==> config.mk <==
export PLATFORM = ihp-sg13g2
export DESIGN_NAME = sccb_ov5640_master
export DESIGN_NICKNAME = d
export VERILOG_FILES = /design/src/rtl/sccb_ov5640_master.sv
export SDC_FILE = /design/constraint.sdc
export NUM_CORES = 1
export LEC_CHECK = 0
export BUFFER_PORTS_ARGS = -buffer_cell sg13g2_buf_2
export CAP_MARGIN = 20
export CELL_PAD_IN_SITES_DETAIL_PLACEMENT = 0
export CELL_PAD_IN_SITES_GLOBAL_PLACEMENT = 1
export CORE_UTILIZATION = 30
export CTS_BUF_LIST = sg13g2_buf_16
export DETAILED_ROUTE_END_ITERATION = 10
export GPL_TIMING_DRIVEN = 0
export PLACE_DENSITY_LB_ADDON = 0.1
export SYNTH_ARGS = -nofsm -noshare
export SYNTH_HDL_FRONTEND = slang
export SYNTH_SLANG_ARGS = --single-unit
==> constraint.sdc <==
create_clock -name clk_sys -period 1.6 [get_ports clk_sys]
set_input_delay 0.32 -clock clk_sys [delete_from_list [all_inputs] [get_ports clk_sys]]
set_output_delay 0.32 -clock clk_sys [all_outputs]
set_load 0.02 [all_outputs]
==> src/rtl/sccb_ov5640_master.sv <==
// SCCB 3-phase write master for OV5640 register configuration: DEV_ID, addr hi, addr lo, data.
// Optional ACK checking with early STOP is enabled by defining SCCB_ACK_CHECK_EN.
module sccb_ov5640_master #(
    parameter int unsigned CLK_FREQ_HZ  = 50_000_000,
    parameter int unsigned SCCB_FREQ_HZ = 100_000,
    parameter logic [7:0]  DEV_ID       = 8'h78,
    parameter int unsigned GAP_QUARTERS = 4
) (
    input  logic        clk_sys,
    input  logic        reset_n,
    input  logic        start,
    input  logic [15:0] address,
    input  logic [7:0]  data,
    output logic        ready,
    output logic        busy,
    output logic        sio_c,
    output logic        sio_d_oe,
    input  logic        sio_d_in,
    output logic        nack_err
);

    localparam int unsigned DIV = CLK_FREQ_HZ / (4 * SCCB_FREQ_HZ);
    localparam int unsigned DW  = (DIV < 2) ? 1 : $clog2(DIV);
    localparam int unsigned GW  = (GAP_QUARTERS < 2) ? 1 : $clog2(GAP_QUARTERS);

    if (DIV < 2) begin : g_div_check
        $error("sccb_ov5640_master: CLK_FREQ_HZ/(4*SCCB_FREQ_HZ) must be at least 2");
    end

    typedef enum logic [2:0] {StArm, StListen, StStart, StByte, StStop, StGap} state_e;

    state_e          state_q, state_d;
    logic [DW-1:0]   div_q, div_d;
    logic [1:0]      qtr_q, qtr_d;
    logic [3:0]      bit_q, bit_d;
    logic [1:0]      byte_q, byte_d;
    logic [GW-1:0]   gap_q, gap_d;
    logic [31:0]     shift_q, shift_d;
    logic            ready_d, busy_d, sio_c_d, oe_d;
    logic            tick, tx_bit, ack_fail;
    logic [4:0]      bit_idx;

    assign tick = (div_q == DW'(DIV - 1));

`ifdef SCCB_ACK_CHECK_EN
    logic nack_q;

    // Slave left SIO_D high during the ACK slot of the current byte.
    assign ack_fail = tick && (state_q == StByte) && (qtr_q == 2'd3) && (bit_q == 4'd8)
                      && sio_d_in;

    always_ff @(posedge clk_sys or negedge reset_n) begin
        if (!reset_n) begin
            nack_q <= 1'b0;
        end else begin
            nack_q <= ack_fail;
        end
    end

    assign nack_err = nack_q;
`else
    logic unused_sio_d_in;

    assign unused_sio_d_in = sio_d_in;
    assign ack_fail        = 1'b0;
    assign nack_err        = 1'b0;
`endif

    always_comb begin
        state_d = state_q;
        qtr_d   = qtr_q;
        bit_d   = bit_q;
        byte_d  = byte_q;
        gap_d   = gap_q;
        shift_d = shift_q;
        // Free-running quarter divider, realigned whenever LISTEN is left.
        div_d   = (state_q == StListen || tick) ? '0 : div_q + 1'b1;
        unique case (state_q)
            StArm: state_d = StListen;
            StListen: begin
                if (start) begin
                    shift_d = {DEV_ID, address, data};
                    qtr_d   = '0;
                    bit_d   = '0;
                    byte_d  = '0;
                    state_d = StStart;
                end else begin
                    state_d = StArm;
                end
            end
            StStart: begin
                if (tick) begin
                    qtr_d = qtr_q + 2'd1;
                    if (qtr_q == 2'd3) state_d = StByte;
                end
            end
            StByte: begin
                if (tick) begin
                    qtr_d = qtr_q + 2'd1;
                    if (qtr_q == 2'd3) begin
                        if (bit_q == 4'd8) begin
                            bit_d = '0;
                            if (byte_q == 2'd3 || ack_fail) begin
                                byte_d  = '0;
                                state_d = StStop;
                            end else begin
                                byte_d = byte_q + 2'd1;
                            end
                        end else begin
                            bit_d = bit_q + 4'd1;
                        end
                    end
                end
            end
            StStop: begin
                if (tick) begin
                    qtr_d = qtr_q + 2'd1;
                    if (qtr_q == 2'd3) begin
                        gap_d   = '0;
                        state_d = (GAP_QUARTERS == 0) ? StArm : StGap;
                    end
                end
            end
            StGap: begin
                if (tick) begin
                    if (gap_q == GW'(GAP_QUARTERS - 1)) state_d = StArm;
                    else gap_d = gap_q + GW'(1);
                end
            end
            default: state_d = StArm;
        endcase
    end

    // Outputs are decoded from the next state so they register in step with it.
    assign bit_idx = {byte_d, bit_d[2:0]};
    assign tx_bit  = shift_q[~bit_idx];

    always_comb begin
        sio_c_d = 1'b1;
        oe_d    = 1'b0;
        case (state_d)
            StStart: begin
                sio_c_d = (qtr_d != 2'd3);
                oe_d    = (qtr_d != 2'd0);
            end
            StByte: begin
                sio_c_d = qtr_d[1];
                oe_d    = (bit_d != 4'd8) && !tx_bit;
            end
            StStop: begin
                sio_c_d = (qtr_d != 2'd0);
                oe_d    = !qtr_d[1];
            end
            default: ;
        endcase
        ready_d = (state_d == StArm);
        busy_d  = (state_d != StArm) && (state_d != StListen);
    end

    always_ff @(posedge clk_sys or negedge reset_n) begin
        if (!reset_n) begin
            state_q  <= StArm;
            div_q    <= '0;
            qtr_q    <= '0;
            bit_q    <= '0;
            byte_q   <= '0;
            gap_q    <= '0;
            shift_q  <= '0;
            ready    <= 1'b0;
            busy     <= 1'b0;
            sio_c    <= 1'b1;
            sio_d_oe <= 1'b0;
        end else begin
            state_q  <= state_d;
            div_q    <= div_d;
            qtr_q    <= qtr_d;
            bit_q    <= bit_d;
            byte_q   <= byte_d;
            gap_q    <= gap_d;
            shift_q  <= shift_d;
            ready    <= ready_d;
            busy     <= busy_d;
            sio_c    <= sio_c_d;
            sio_d_oe <= oe_d;
        end
    end

endmodule
# Word level (Yosys, flattened, before mapping)
# Cells that the tools add are included.
[word_totals] regBits=49 output_inout_bits=5
[op_classes] bitwise_logic=1 magnitude_cmp=1 addsub=5 reduce_logical=13 n_eq_ne=20 n_mux=36
[op_table] cell="$mux W3" count=10
[op_table] cell="$mux W2" count=12
[op_table] cell="$pmux W3 S6" count=1
[op_table] cell="$mux W4" count=4
[op_table] cell="$eq A3 B2 Y1 const B" count=4
[op_table] cell="$pmux W2 S2" count=3
[op_table] cell="$ne A2 B2 Y1 const B" count=5
[op_table] cell="$eq A3 B3 Y1 const B" count=3
[op_table] cell="$pmux W4 S2" count=1
[op_table] cell="$add A7 B1 Y7 const B" count=1
[op_table] cell="$eq A7 B7 Y1 const B" count=1
[op_table] cell="$mux W7" count=1
[op_table] cell="$add A2 B1 Y2 const B" count=3
[op_table] cell="$eq A2 B2 Y1 const B" count=3
[op_table] cell="$logic_not A3 Y1" count=2
[op_table] cell="$lt A5 B6 Y1 const B" count=1
[op_table] cell="$pmux W1 S3" count=2
[op_table] cell="$bmux W1 S5" count=1
[op_table] cell="$not A5 Y5" count=1
[op_table] cell="$reduce_and A5 Y1" count=1
[op_table] cell="$add A4 B1 Y4 const B" count=1
[op_table] cell="$eq A4 B4 Y1 const B" count=1
[op_table] cell="$ne A4 B4 Y1 const B" count=1
[op_table] cell="$reduce_bool A2 Y1" count=2
[op_table] cell="9 further kinds" count=11

# Longest topological paths before layout
# Gate-level depths: netlist (run 1).
[logic_depth] word_depth=12 ltp_mapped=10

# Least setup slack after synthesis (run 1)
# No wires, ideal clock.
[synth_path] path_kind="input-to-reg" from="input start" to="register sio_d_oe" cell_stages=9 n_path_buf=1 arrival_ps=1499 setup_slack_ps=-18 cell_sequence="nor2b_1 -> and2_1 -> buf_1 -> or4_1 -> nand2_2 -> mux4_1 -> or2_1 -> nand4_1 -> a21o_1"
[synth_between] elab_chain_cells=8
[synth_lines] element="start: declaration" line_no="11" source="input logic start,"
[synth_lines] element="$mux W4 (*)" line_no="81" source="if (start) begin"
[synth_lines] element="$pmux W4 S2 (*)" line_no="78" source="unique case (state_q)"
[synth_lines] element="net bit_d[1]" line_no="35" source="logic [3:0] bit_q, bit_d;"
[synth_lines] element="$not A5 Y5" line_no="136" source="assign tx_bit = shift_q[~bit_idx];"
[synth_lines] element="$bmux W1 S5" line_no="136"
[synth_lines] element="$mux W1 (not written as such)" line_no="136"
[synth_lines] element="$logic_not A1 Y1" line_no="148" source="oe_d = (bit_d != 4'd8) && !tx_bit;"
[synth_lines] element="$logic_and A1 B1 Y1 (*)" line_no="148"
[synth_lines] element="$pmux W1 S3 (*)" line_no="141" source="case (state_d)"
[synth_lines] element="net oe_d" line_no="39" source="logic ready_d, busy_d, sio_c_d, oe_d;"
[synth_lines] element="end signal: assignment" line_no="172" source="sio_d_oe <= 1'b0;"
[synth_lines] element="end signal: assignment" line_no="184" source="sio_d_oe <= oe_d;"
[synth_lines] element="end: declaration" line_no="17" source="output logic sio_d_oe,"
# The timed path passes the listed nets; every way through them passes the cells marked *. The select of a mux whose other input is x is not followed.
# A chain may end at the register's enable or synchronous reset.

# Worst setup path in the final report (run 1)
[layout_path] from="register div_q[3]" to="register sio_d_oe"
[layout_between] elab_chain_cells=9
[layout_lines] element="start: declaration" line_no="33" source="logic [DW-1:0] div_q, div_d;"
[layout_lines] element="start signal: assignment" line_no="175" source="div_q <= div_d;"
[layout_lines] element="$eq A7 B7 Y1 (*)" line_no="43" source="assign tick = (div_q == DW'(DIV - 1));"
[layout_lines] element="$mux W4 or $mux W2 (tied branches)" line_no="98" source="if (tick) begin"
[layout_lines] element="$pmux W4 S2 or $pmux W2 S2 (tied branches)" line_no="78"
[layout_lines] element="$not A5 Y5" line_no="136"
[layout_lines] element="$bmux W1 S5" line_no="136"
[layout_lines] element="$mux W1 (not written as such)" line_no="136"
[layout_lines] element="$logic_not A1 Y1" line_no="148"
[layout_lines] element="$logic_and A1 B1 Y1" line_no="148"
[layout_lines] element="$pmux W1 S3 (*)" line_no="141"
[layout_lines] element="net oe_d" line_no="39"
# Marked as above.

==> impl_metrics.toml, run 1 <==
[yosys]
ys_types = 34
synth_simple_gate_area_share_pct = 18.14
synth-seq-cells = 49
syn_nets = 275
synth_comb_area_leader = "simple AND/OR/NAND/NOR gates"
synth.cell_area_mm2 = 0.004630
synth_top_area_share_pct = 51.84
synth_flop_cell = "dfrbpq_1"
synth.area.top_cells = "dfrbpq_1 52%, mux2_1 14%, nor2_1 3.0%"
ys_top_cells_by_count = "49 x dfrbpq_1, 36 x mux2_1, 19 x nor2_1"
ys_seq_area_share_pct = 51.84
synthCells = 247
yosysMostFrequentCell = "dfrbpq_1"
synthMuxAreaShare_pct = 14.93
synth.avg_cell_area_um2 = 18.75
synth_compound_area_share_pct = 9.989
synth_xor_area_share_pct = 2.508
yosysWarningCount = 1
yosysTopAreaCell = "dfrbpq_1"

[critical_path]
worst-r2r-cell-count = 11
cp_max_fo = 6
crit_start = "div_q[3]"
max_stage_delay_ps = 200
critPathArrivalTime_ps = 1700
path_class = "flop to flop"
r2r_start = "div_q[3]"
worst_setup_path_start_kind = "flop"
cp.required_ps = 1650
r2r_setup_slack_ps = -60
endpoint = "sio_d_oe"
endpoint_kind = "flop"
reg2reg_to = "sio_d_oe"
crit_path_top_delay_cell = "dfrbpq_2"
cp_cell_sequence = "and4_2 > and3_1 > buf_8 > a21oi_2 > a21oi_2 > buf_1 > mux2_1 > o21ai_1 > nand4_1 > nand4_1 > a21o_1"

[grt]
grt_use_total_pct = 5.180
grt_max_degree = 9
grt_overflow = 0
grt_first_pass_wirelength_um = 14730
antenna_found_initial = 0
grt_pass1_vias = 2283

[clock_network]
cts_buffers = 9
cts_tree = "done"
cts.sinks = 49
clock-root-buffer = "buf_16"
worstSkewPairLatency_ps = 160
cts-hold-fix-buffers = 0
clk_path_buf_depth = 2
cts.reportedPaths.clkPinSlew_ps = 20
cts_max_level = 3

[placement]
portBuffers = 30
hpwl_um = 6788
place.gp.congestion = 0.4735
dp_cells = 288
dpl_cell_area_mm2 = 0.004988

[power_and_ir_drop]
p_clk_share_pct = 42.4
switching_share_pct = 14.42
p_sw_uw = 415.5
leakage_nw = 602.7
powerDensity_mw_per_mm2 = 496.8
internal_power_mw = 2.466
vdd.ir_drop.worst_mv = 5.797
pwr-share-seq_pct = 56.0
combPwrFrac_pct = 1.6
finalPower_mw = 2.882

[flow_run]
maxCapViolations = 0

[final_layout]
final_cells = 341
fillers = 963
drive_gt1_share_pct = 22.87
diodes = 0
final_area_mm2 = 0.005801
synthToLayoutAreaGrowth_pct = 25.27
layout.nets = 364

[worst_hold_path]
min_from = "shift_q[27]"
hold_class = "flop to flop"

[detailed_routing]
dr.pass1.iters = 4
avgRoutedWirePerCell_um = 27.01
ant_nets = 0
drt_iter0_drc = 116
avgViaCountPerCell = 6.067
drcViolationCount = 0
drt-total-wl_um = 9211
vias = 2069

[floorplan]
io_pins = 33
coreArea_mm2 = 0.01498
die_area_mm2 = 0.02536
initial_core_util_pct = 30.91
die_w_um = 159.2
taps = 0
die_h_um = 159.2
rows = 32

[timing]
finalWorstSetupSlack_ps = -57.49
worst_pin_slew_ps = 268.5
rsz0062_at_grt = "true"
finalHoldViolations = 0
drv_fanout = 0
maxSlewHeadroom_pct = 89.29
min_period_over_period_pct = 103.6
period_needed_ps = 1657
max_freq_mhz = 603.3
clock-skew-final_ps = 1.731
slew_viol_final = 0
setup_viol = 1

[status]
violations = "setup timing"
outcome = "complete, but fails checks"
sequential cells by signal, indices dropped and copies added (netlist names):
name / flops
bit_q: 4
busy: 1
byte_q: 2
div_q: 7
gap_q: 2
qtr_q: 2
ready: 1
shift_q: 25
sio_c: 1
sio_d_oe: 1
state_q: 3
placed cells by master (no fill, tap or decap), types with 3 or more instances in the layout:
cell,count
buf_1,44
dfrbpq_1,40
buf_2,36
mux2_1,36
nor2_1,18
inv_1,17
o21ai_1,14
a21oi_1,14
nand3_1,12
nand2_1,12
nand4_1,12
dfrbpq_2,9
buf_16,9
xnor2_1,6
and2_1,5
nand2_2,5
a21o_1,5
a221oi_1,4
or2_1,4
a22oi_1,4
nand2b_1,4
and4_2,3
nor2_2,3
nor2b_2,3
a21oi_2,3
logic make-up (layout without fill, tap and decap cells):
group | count (synthesis) | in the layout
flops | 49 | 49
mux | 37 | 37
xor+xnor | 8 | 8
other cells | 1 | 1
compound gates | 44 | 44
buf+inv | 18 | 112
simple gates | 90 | 90
critical path: cells and delay by family (launching register included):
family,cells,cell delay [ps]
flip-flops,1,200
AND/OR/NAND/NOR,4,560
AO/OA/AOI/OAI,4,380
multiplexers,1,170
buffers and inverters,2,210
worst min-delay path by stage:
stage	end	slack, ps	cells past startpoint
after global routing	shift_q[27]	310	1
after CTS	shift_q[27]	300	1
after floorplan	gap_q[1]	260	2
after detailed placement	shift_q[27]	290	1
after global placement	gap_q[1]	270	2
final	shift_q[27]	290	1
cell type report:
type                       count  area, um^2  area share, %
sequential                    49        2417          41.66
multi-input combinational    179        2139          36.88
timing repair buffer          79       667.7          11.51
clock buffer                   9       408.2          7.038
inverter                      12       68.95          1.189
buffer                         5       54.43         0.9384
clock inverter                 7       38.10         0.6569
tie                            1       7.258         0.1251
timing repair:
item / CTS / global route
cloned: 0 / 0
gates resized for setup: 18 / 2
setup endpoints to repair: 18 / 2
pin swaps: 11 / 6
setup buffers: 30 / 8
metal layers:
metal	vias up	global-route usage (%)	wire length, um
Metal3	26	8.623	4399
Metal4	0	0	110
Metal2	931	12.54	4701
Metal5	-	0	0
Metal1	1112	-	-
power groups by stage:
stage | sequential [mW] | combinational (mW) | clock [mW]
final | 1.61 | 0.0464 | 1.22
after global routing | 1.61 | 0.0522 | 1.30
after CTS | 1.61 | 0.0478 | 1.25
after detailed placement | 1.63 | 0.0459 | 0
after global placement | 1.63 | 0.0396 | 0
after floorplan | 1.63 | 0.00279 | 0
stage by stage:
step	utilization [%]	worst slack, ps	TNS (ps)	hold slack (ps)
floorplan	-	7.704	0	261.4
global placement	32.76	-448.9	-1134	273.8
detailed placement	33.30	-516.4	-4468	286.9
CTS	38.30	-43.18	-43.18	295.0
global route	38.72	-198.5	-224.6	309.7
finish	38.72	-57.49	-57.49	288.1
Power figures use the tool's default switching activity.
==> inputs of run 2 (changes only) <==
- clock period: 1.6 -> 1.4 ns (I/O delays scaled with it)
==> run 2 against run 1 <==
  * The flow still finishes with violations (setup timing)
  * Cell count up 4.4%
  * Register-to-register slack worse by 220 ps
  * Worst setup slack worse by 220 ps
  * Combinational power increased by 14%
  * Power is 14% higher
  * Count of clock-buffer cells in the layout unchanged
==> impl_metrics.toml, run 2 (same netlist as run 1, synthesis figures left out) <==
[clock_network]
cts.sinks = 49
cts_tree = "done"
cts_buffers = 9
clk_path_buf_depth = 2
cts.reportedPaths.clkPinSlew_ps = 30
worstSkewPairLatency_ps = 160
cts-hold-fix-buffers = 0
cts_max_level = 3
clock-root-buffer = "buf_16"

[critical_path]
endpoint_kind = "flop"
r2r_setup_slack_ps = -280
worst-r2r-cell-count = 11
worst_setup_path_start_kind = "flop"
cpMostUsedCell = "buf_8"
critPathArrivalTime_ps = 1720
cp_max_fo = 6
cp_cell_sequence = "and4_2 > and3_1 > buf_8 > and2_2 > a21oi_2 > buf_8 > mux2_1 > mux4_1 > or2_1 > nand4_1 > a21o_1"
cp.required_ps = 1450
reg2reg_to = "sio_d_oe"
path_class = "flop to flop"
crit_path_top_delay_cell = "and4_2"
max_stage_delay_ps = 210
r2r_start = "div_q[4]"

[final_layout]
synthToLayoutAreaGrowth_pct = 28.53
layout.nets = 379
largest_reg_flops = 25
largest_register = "shift_q"
layout_common_cells = "54 x buf_1, 39 x buf_2, 39 x dfrbpq_1, 36 x mux2_1"
layout.cells.most_common = "buf_1"
drive_gt1_share_pct = 24.44
reg_top3 = "shift_q: 25 flops, div_q: 7 flops, bit_q: 4 flops"
diodes = 0

[power_and_ir_drop]
p_sw_uw = 473.5
powerDensity_mw_per_mm2 = 553.2
vdd.ir_drop.worst_mv = 10.18
internal_power_mw = 2.818
pwr-share-seq_pct = 56.1
p_clk_share_pct = 42.3
switching_share_pct = 14.38
combPwrFrac_pct = 1.6
finalPower_mw = 3.292
leakage_nw = 596.1

[timing]
slew_viol_final = 0
drv_fanout = 0
min_period_over_period_pct = 119.7
clock-skew-final_ps = 3.203
setup_viol = 5
max_freq_mhz = 596.8
finalHoldViolations = 0
maxSlewHeadroom_pct = 88.67
worst_pin_slew_ps = 284.1
rsz0062_at_grt = "true"
period_needed_ps = 1676
finalWorstSetupSlack_ps = -275.7

[worst_hold_path]
holdPathStages = 1
min_from = "shift_q[27]"
min_to = "shift_q[27]"
hold_class = "flop to flop"

[floorplan]
io_pins = 33
die_h_um = 159.2
initial_core_util_pct = 30.91
coreArea_mm2 = 0.01498
rows = 32
taps = 0
die_area_mm2 = 0.02536
die_w_um = 159.2

[detailed_routing]
avgViaCountPerCell = 6.180
drcViolationCount = 0
dr.pass1.iters = 4
ant_nets = 0
vias = 2200
avgRoutedWirePerCell_um = 27.22
drt-total-wl_um = 9689
drt_iter0_drc = 116

[grt]
grt_use_total_pct = 5.281
antenna_found_initial = 0
grt_first_pass_wirelength_um = 15050
grt_pass1_vias = 2248
grt_max_degree = 9
grt_overflow = 0

[placement]
place.gp.congestion = 0.4699
place_ws_ps = -644.7
portBuffers = 30
hpwl_um = 6747

[flow_run]
maxCapViolations = 0

[status]
violations = "setup timing"
outcome = "complete, but fails checks"
==> run 2: final cells by class <==
type / count / area (um^2)
fillers: 948 / 9028
flip-flops and latches: 49 / 2419
multi-input cells: 179 / 2150
repair buffers: 93 / 782.0
clock buffers: 9 / 408.2
plain buffers: 6 / 78.02
inverters: 12 / 68.95
clock inverters: 7 / 38.10
tie cells: 1 / 7.258
==> run 2: power groups by stage <==
| stage | combinational (mW) | clock, mW | sequential, mW |
|---|---|---|---|
| finish | 0.0529 | 1.39 | 1.85 |
| global route | 0.0595 | 1.47 | 1.84 |
| CTS | 0.0545 | 1.42 | 1.84 |
| detailed placement | 0.0527 | 0 | 1.86 |
| global placement | 0.0453 | 0 | 1.86 |
| floorplan | 0.00319 | 0 | 1.86 |
==> run 2: worst max-delay path, delay by kind of cell, from the launching register on <==
family          cells  cell delay, ps
mux                 2             310
flops               1             190
compound gates      2             180
buf+inv             2             190
simple gates        5             690
==> run 2: timing repair <==
| item | in CTS | in global routing |
|---|---|---|
| setup buffers | 43 | 13 |
| resized for setup | 23 | 6 |
| hold endpoints to repair | 0 | 0 |
| pin swaps | 20 | 14 |
| endpoints found under the setup margin | 27 | 22 |
| cloned | 0 | 0 |
==> run 2: layer usage <==
| layer | global-route usage (%) | vias to the layer above | wire [um] |
|---|---|---|---|
| Metal5 | 0 | - | 0 |
| Metal4 | 0 | 0 | 291 |
| Metal3 | 8.473 | 53 | 4406 |
| Metal2 | 13.20 | 1000 | 4991 |
| Metal1 | - | 1147 | - |
==> run 2: metrics by stage <==
stage	TNS [ps]	utilization (%)	cell area [um^2]	hold WS, ps	cells
after floorplan	-132.6	-	4659	261.4	247
after global placement	-4088	32.92	4932	276.8	277
after detailed placement	-7966	33.45	5011	278.0	288
after CTS	-469.4	39.16	5866	287.0	346
after global routing	-1322	39.73	5951	289.5	356
final	-713.9	39.73	5951	283.1	356
==> run 2: worst max-delay path by stage <==
stage | startpoint | to | slack (ps) | cells after the start
after global routing | div_q[4] | sio_d_oe | -370 | 11
after detailed placement | start | sio_d_oe | -640 | 11
after global placement | start | sio_d_oe | -620 | 9
after floorplan | div_q[4] | sio_d_oe | -130 | 10
after CTS | div_q[2] | sio_d_oe | -250 | 11
final | div_q[4] | sio_d_oe | -280 | 11
==> inputs of run 3 (changes only) <==
- CTS_BUF_LIST: sg13g2_buf_16 -> default
==> run 3 against run 2 <==
  * The flow still finishes with violations (setup timing)
  * Largest cell class unchanged
  * Worst setup slack better by 4.4 ps
  * Critical path type unchanged
  * Cell count decreased by 0.84%
  * Global-route usage down 0.081 points
  * Maximum frequency grew 0.26%
  * Cell area down 4.8%
  * Via count decreased by 1.0%
  * Sequential cell count stayed put
  * Critical endpoint unchanged
  * Largest power group unchanged
==> impl_metrics.toml, run 3 (same netlist as run 1, synthesis figures left out) <==
[status]
outcome = "complete, but fails checks"
violations = "setup timing"

[critical_path]
critPathArrivalTime_ps = 1790
cp_cell_sequence = "nand4_1 > buf_2 > buf_1 > nor2_2 > a21oi_2 > a21oi_2 > buf_8 > mux2_1 > a22oi_1 > nand4_1 > a21oi_2 > a21o_1"
cp.required_ps = 1510
r2r_start = "bit_q[0]"
crit_path_top_delay_cell = "dfrbpq_2"
path_class = "flop to flop"
crit_family = "compound AO/OA/AOI/OAI gates"
worst-path-buf-inv = 3
r2r_setup_slack_ps = -270
cpMostUsedCell = "a21oi_2"
worst_setup_path_start_kind = "flop"
cp_max_fo = 6
reg2reg_to = "sio_d_oe"
endpoint_kind = "flop"
worst-r2r-cell-count = 12
max_stage_delay_ps = 230

[final_layout]
largest_reg_flops = 25
reg_top3 = "shift_q: 25 flops, div_q: 7 flops, bit_q: 4 flops"
drive_gt1_share_pct = 24.93
fin_util_pct = 37.83
layout.nets = 376
layout_common_cells = "50 x buf_1, 40 x buf_2, 40 x dfrbpq_1, 36 x mux2_1, 17 x inv_1"
final_area_mm2 = 0.005666
largest_register = "shift_q"
diodes = 0
synthToLayoutAreaGrowth_pct = 22.37
layout.cells.most_common = "buf_1"

[power_and_ir_drop]
switching_share_pct = 14.74
p_clk_share_pct = 23.8
powerDensity_mw_per_mm2 = 436.5
pwr-share-seq_pct = 74.1
internal_power_mw = 2.108
combPwrFrac_pct = 2.1
finalPower_mw = 2.474
leakage_nw = 606.0
vdd.ir_drop.worst_mv = 4.116
p_sw_uw = 364.6

[timing]
drv_fanout = 0
min_period_over_period_pct = 119.4
period_needed_ps = 1671
hold_slack_ps = 231.7
max_freq_mhz = 598.3
rsz0062_at_grt = "true"
worst_pin_slew_ps = 289.3
clock-skew-final_ps = 6.862
maxSlewHeadroom_pct = 88.46
finalWorstSetupSlack_ps = -271.3
slew_viol_final = 0
setup_viol = 3
finalHoldViolations = 0

[placement]
dpl_cell_area_mm2 = 0.005011
hpwl_um = 6747
place.gp.congestion = 0.4699
portBuffers = 30
place_ws_ps = -644.7

[detailed_routing]
avgViaCountPerCell = 6.170
drt_iter0_drc = 139
drcViolationCount = 0
vias = 2178
ant_nets = 0
dr.pass1.iters = 4
avgRoutedWirePerCell_um = 27.26
drt-total-wl_um = 9623

[worst_hold_path]
min_to = "shift_q[4]"
min_from = "data[4]"
hold_class = "input port to flop"
holdPathStages = 2

[clock_network]
worstSkewPairLatency_ps = 230
cts-hold-fix-buffers = 0
clock-root-buffer = "buf_4"
clk_path_buf_depth = 2
cts_tree = "done"
cts.reportedPaths.clkPinSlew_ps = 50
cts.sinks = 49
cts_max_level = 3
cts_buffers = 9

[grt]
grt_first_pass_wirelength_um = 14820
grt_pass1_vias = 2217
grt_overflow = 0
grt_max_degree = 9
antenna_found_initial = 0
grt_use_total_pct = 5.200

[floorplan]
io_pins = 33
die_w_um = 159.2
coreArea_mm2 = 0.01498
initial_core_util_pct = 30.91
die_h_um = 159.2
taps = 0
die_area_mm2 = 0.02536
rows = 32

[flow_run]
maxCapViolations = 0
==> run 3: repair_timing <==
item                                    CTS  global route
endpoints found under the setup margin   27            20
hold endpoints to repair                  0             0
setup buffers                            33            20
gates resized for setup                  19            10
pin swaps                                14             9
==> run 3: routing by layer <==
layer / up-vias / GRT usage, % / wire length, um
Metal1: 1139 / - / -
Metal5: - / 0 / 0
Metal3: 63 / 8.555 / 4358
Metal2: 976 / 12.63 / 4935
Metal4: 0 / 0.08883 / 329
==> run 3: worst register-to-register path, delay by kind of cell, from the launching register on <==
kind	cells	stage delay, ps
AO/OA/AOI/OAI	5	480
buffers and inverters	3	290
flip-flops	1	230
multiplexers	1	170
AND/OR/NAND/NOR	3	390
==> run 3: how the worst max path moves through the flow <==
stage / start / endpoint / slack [ps] / depth (start not counted)
2_1_floorplan: div_q[4] / sio_d_oe / -130 / 10
3_3_place_gp: start / sio_d_oe / -620 / 9
3_5_place_dp: start / sio_d_oe / -640 / 11
4_1_cts: div_q[2] / sio_d_oe / -260 / 11
5_1_grt: bit_q[0] / sio_d_oe / -390 / 12
6_report: bit_q[0] / sio_d_oe / -270 / 12
==> run 3: area by class of cell <==
class / instances / area (um^2)
fillers: 970 / 9313
flip-flops and latches: 49 / 2417
multi-input cells: 179 / 2156
repair buffers: 90 / 769.3
clock buffers: 9 / 130.6
plain buffers: 6 / 79.83
inverters: 12 / 68.95
clock inverters: 7 / 38.10
tie cells: 1 / 7.258
==> run 3: stage by stage <==
step / cells / setup TNS [ps]
after floorplan: 247 / -132.6
after global placement: 277 / -4088
after detailed placement: 288 / -7966
after CTS: 336 / -362.0
after global routing: 353 / -1008
final: 353 / -533.8
==> run 3: power groups by stage <==
stage,Combinational (mW),Clock [mW],Sequential [mW]
6_report,0.0529,0.588,1.83
5_1_grt,0.0595,0.675,1.83
4_1_cts,0.0545,0.611,1.83
3_5_place_dp,0.0527,0,1.86
3_3_place_gp,0.0453,0,1.86
2_1_floorplan,0.00319,0,1.86
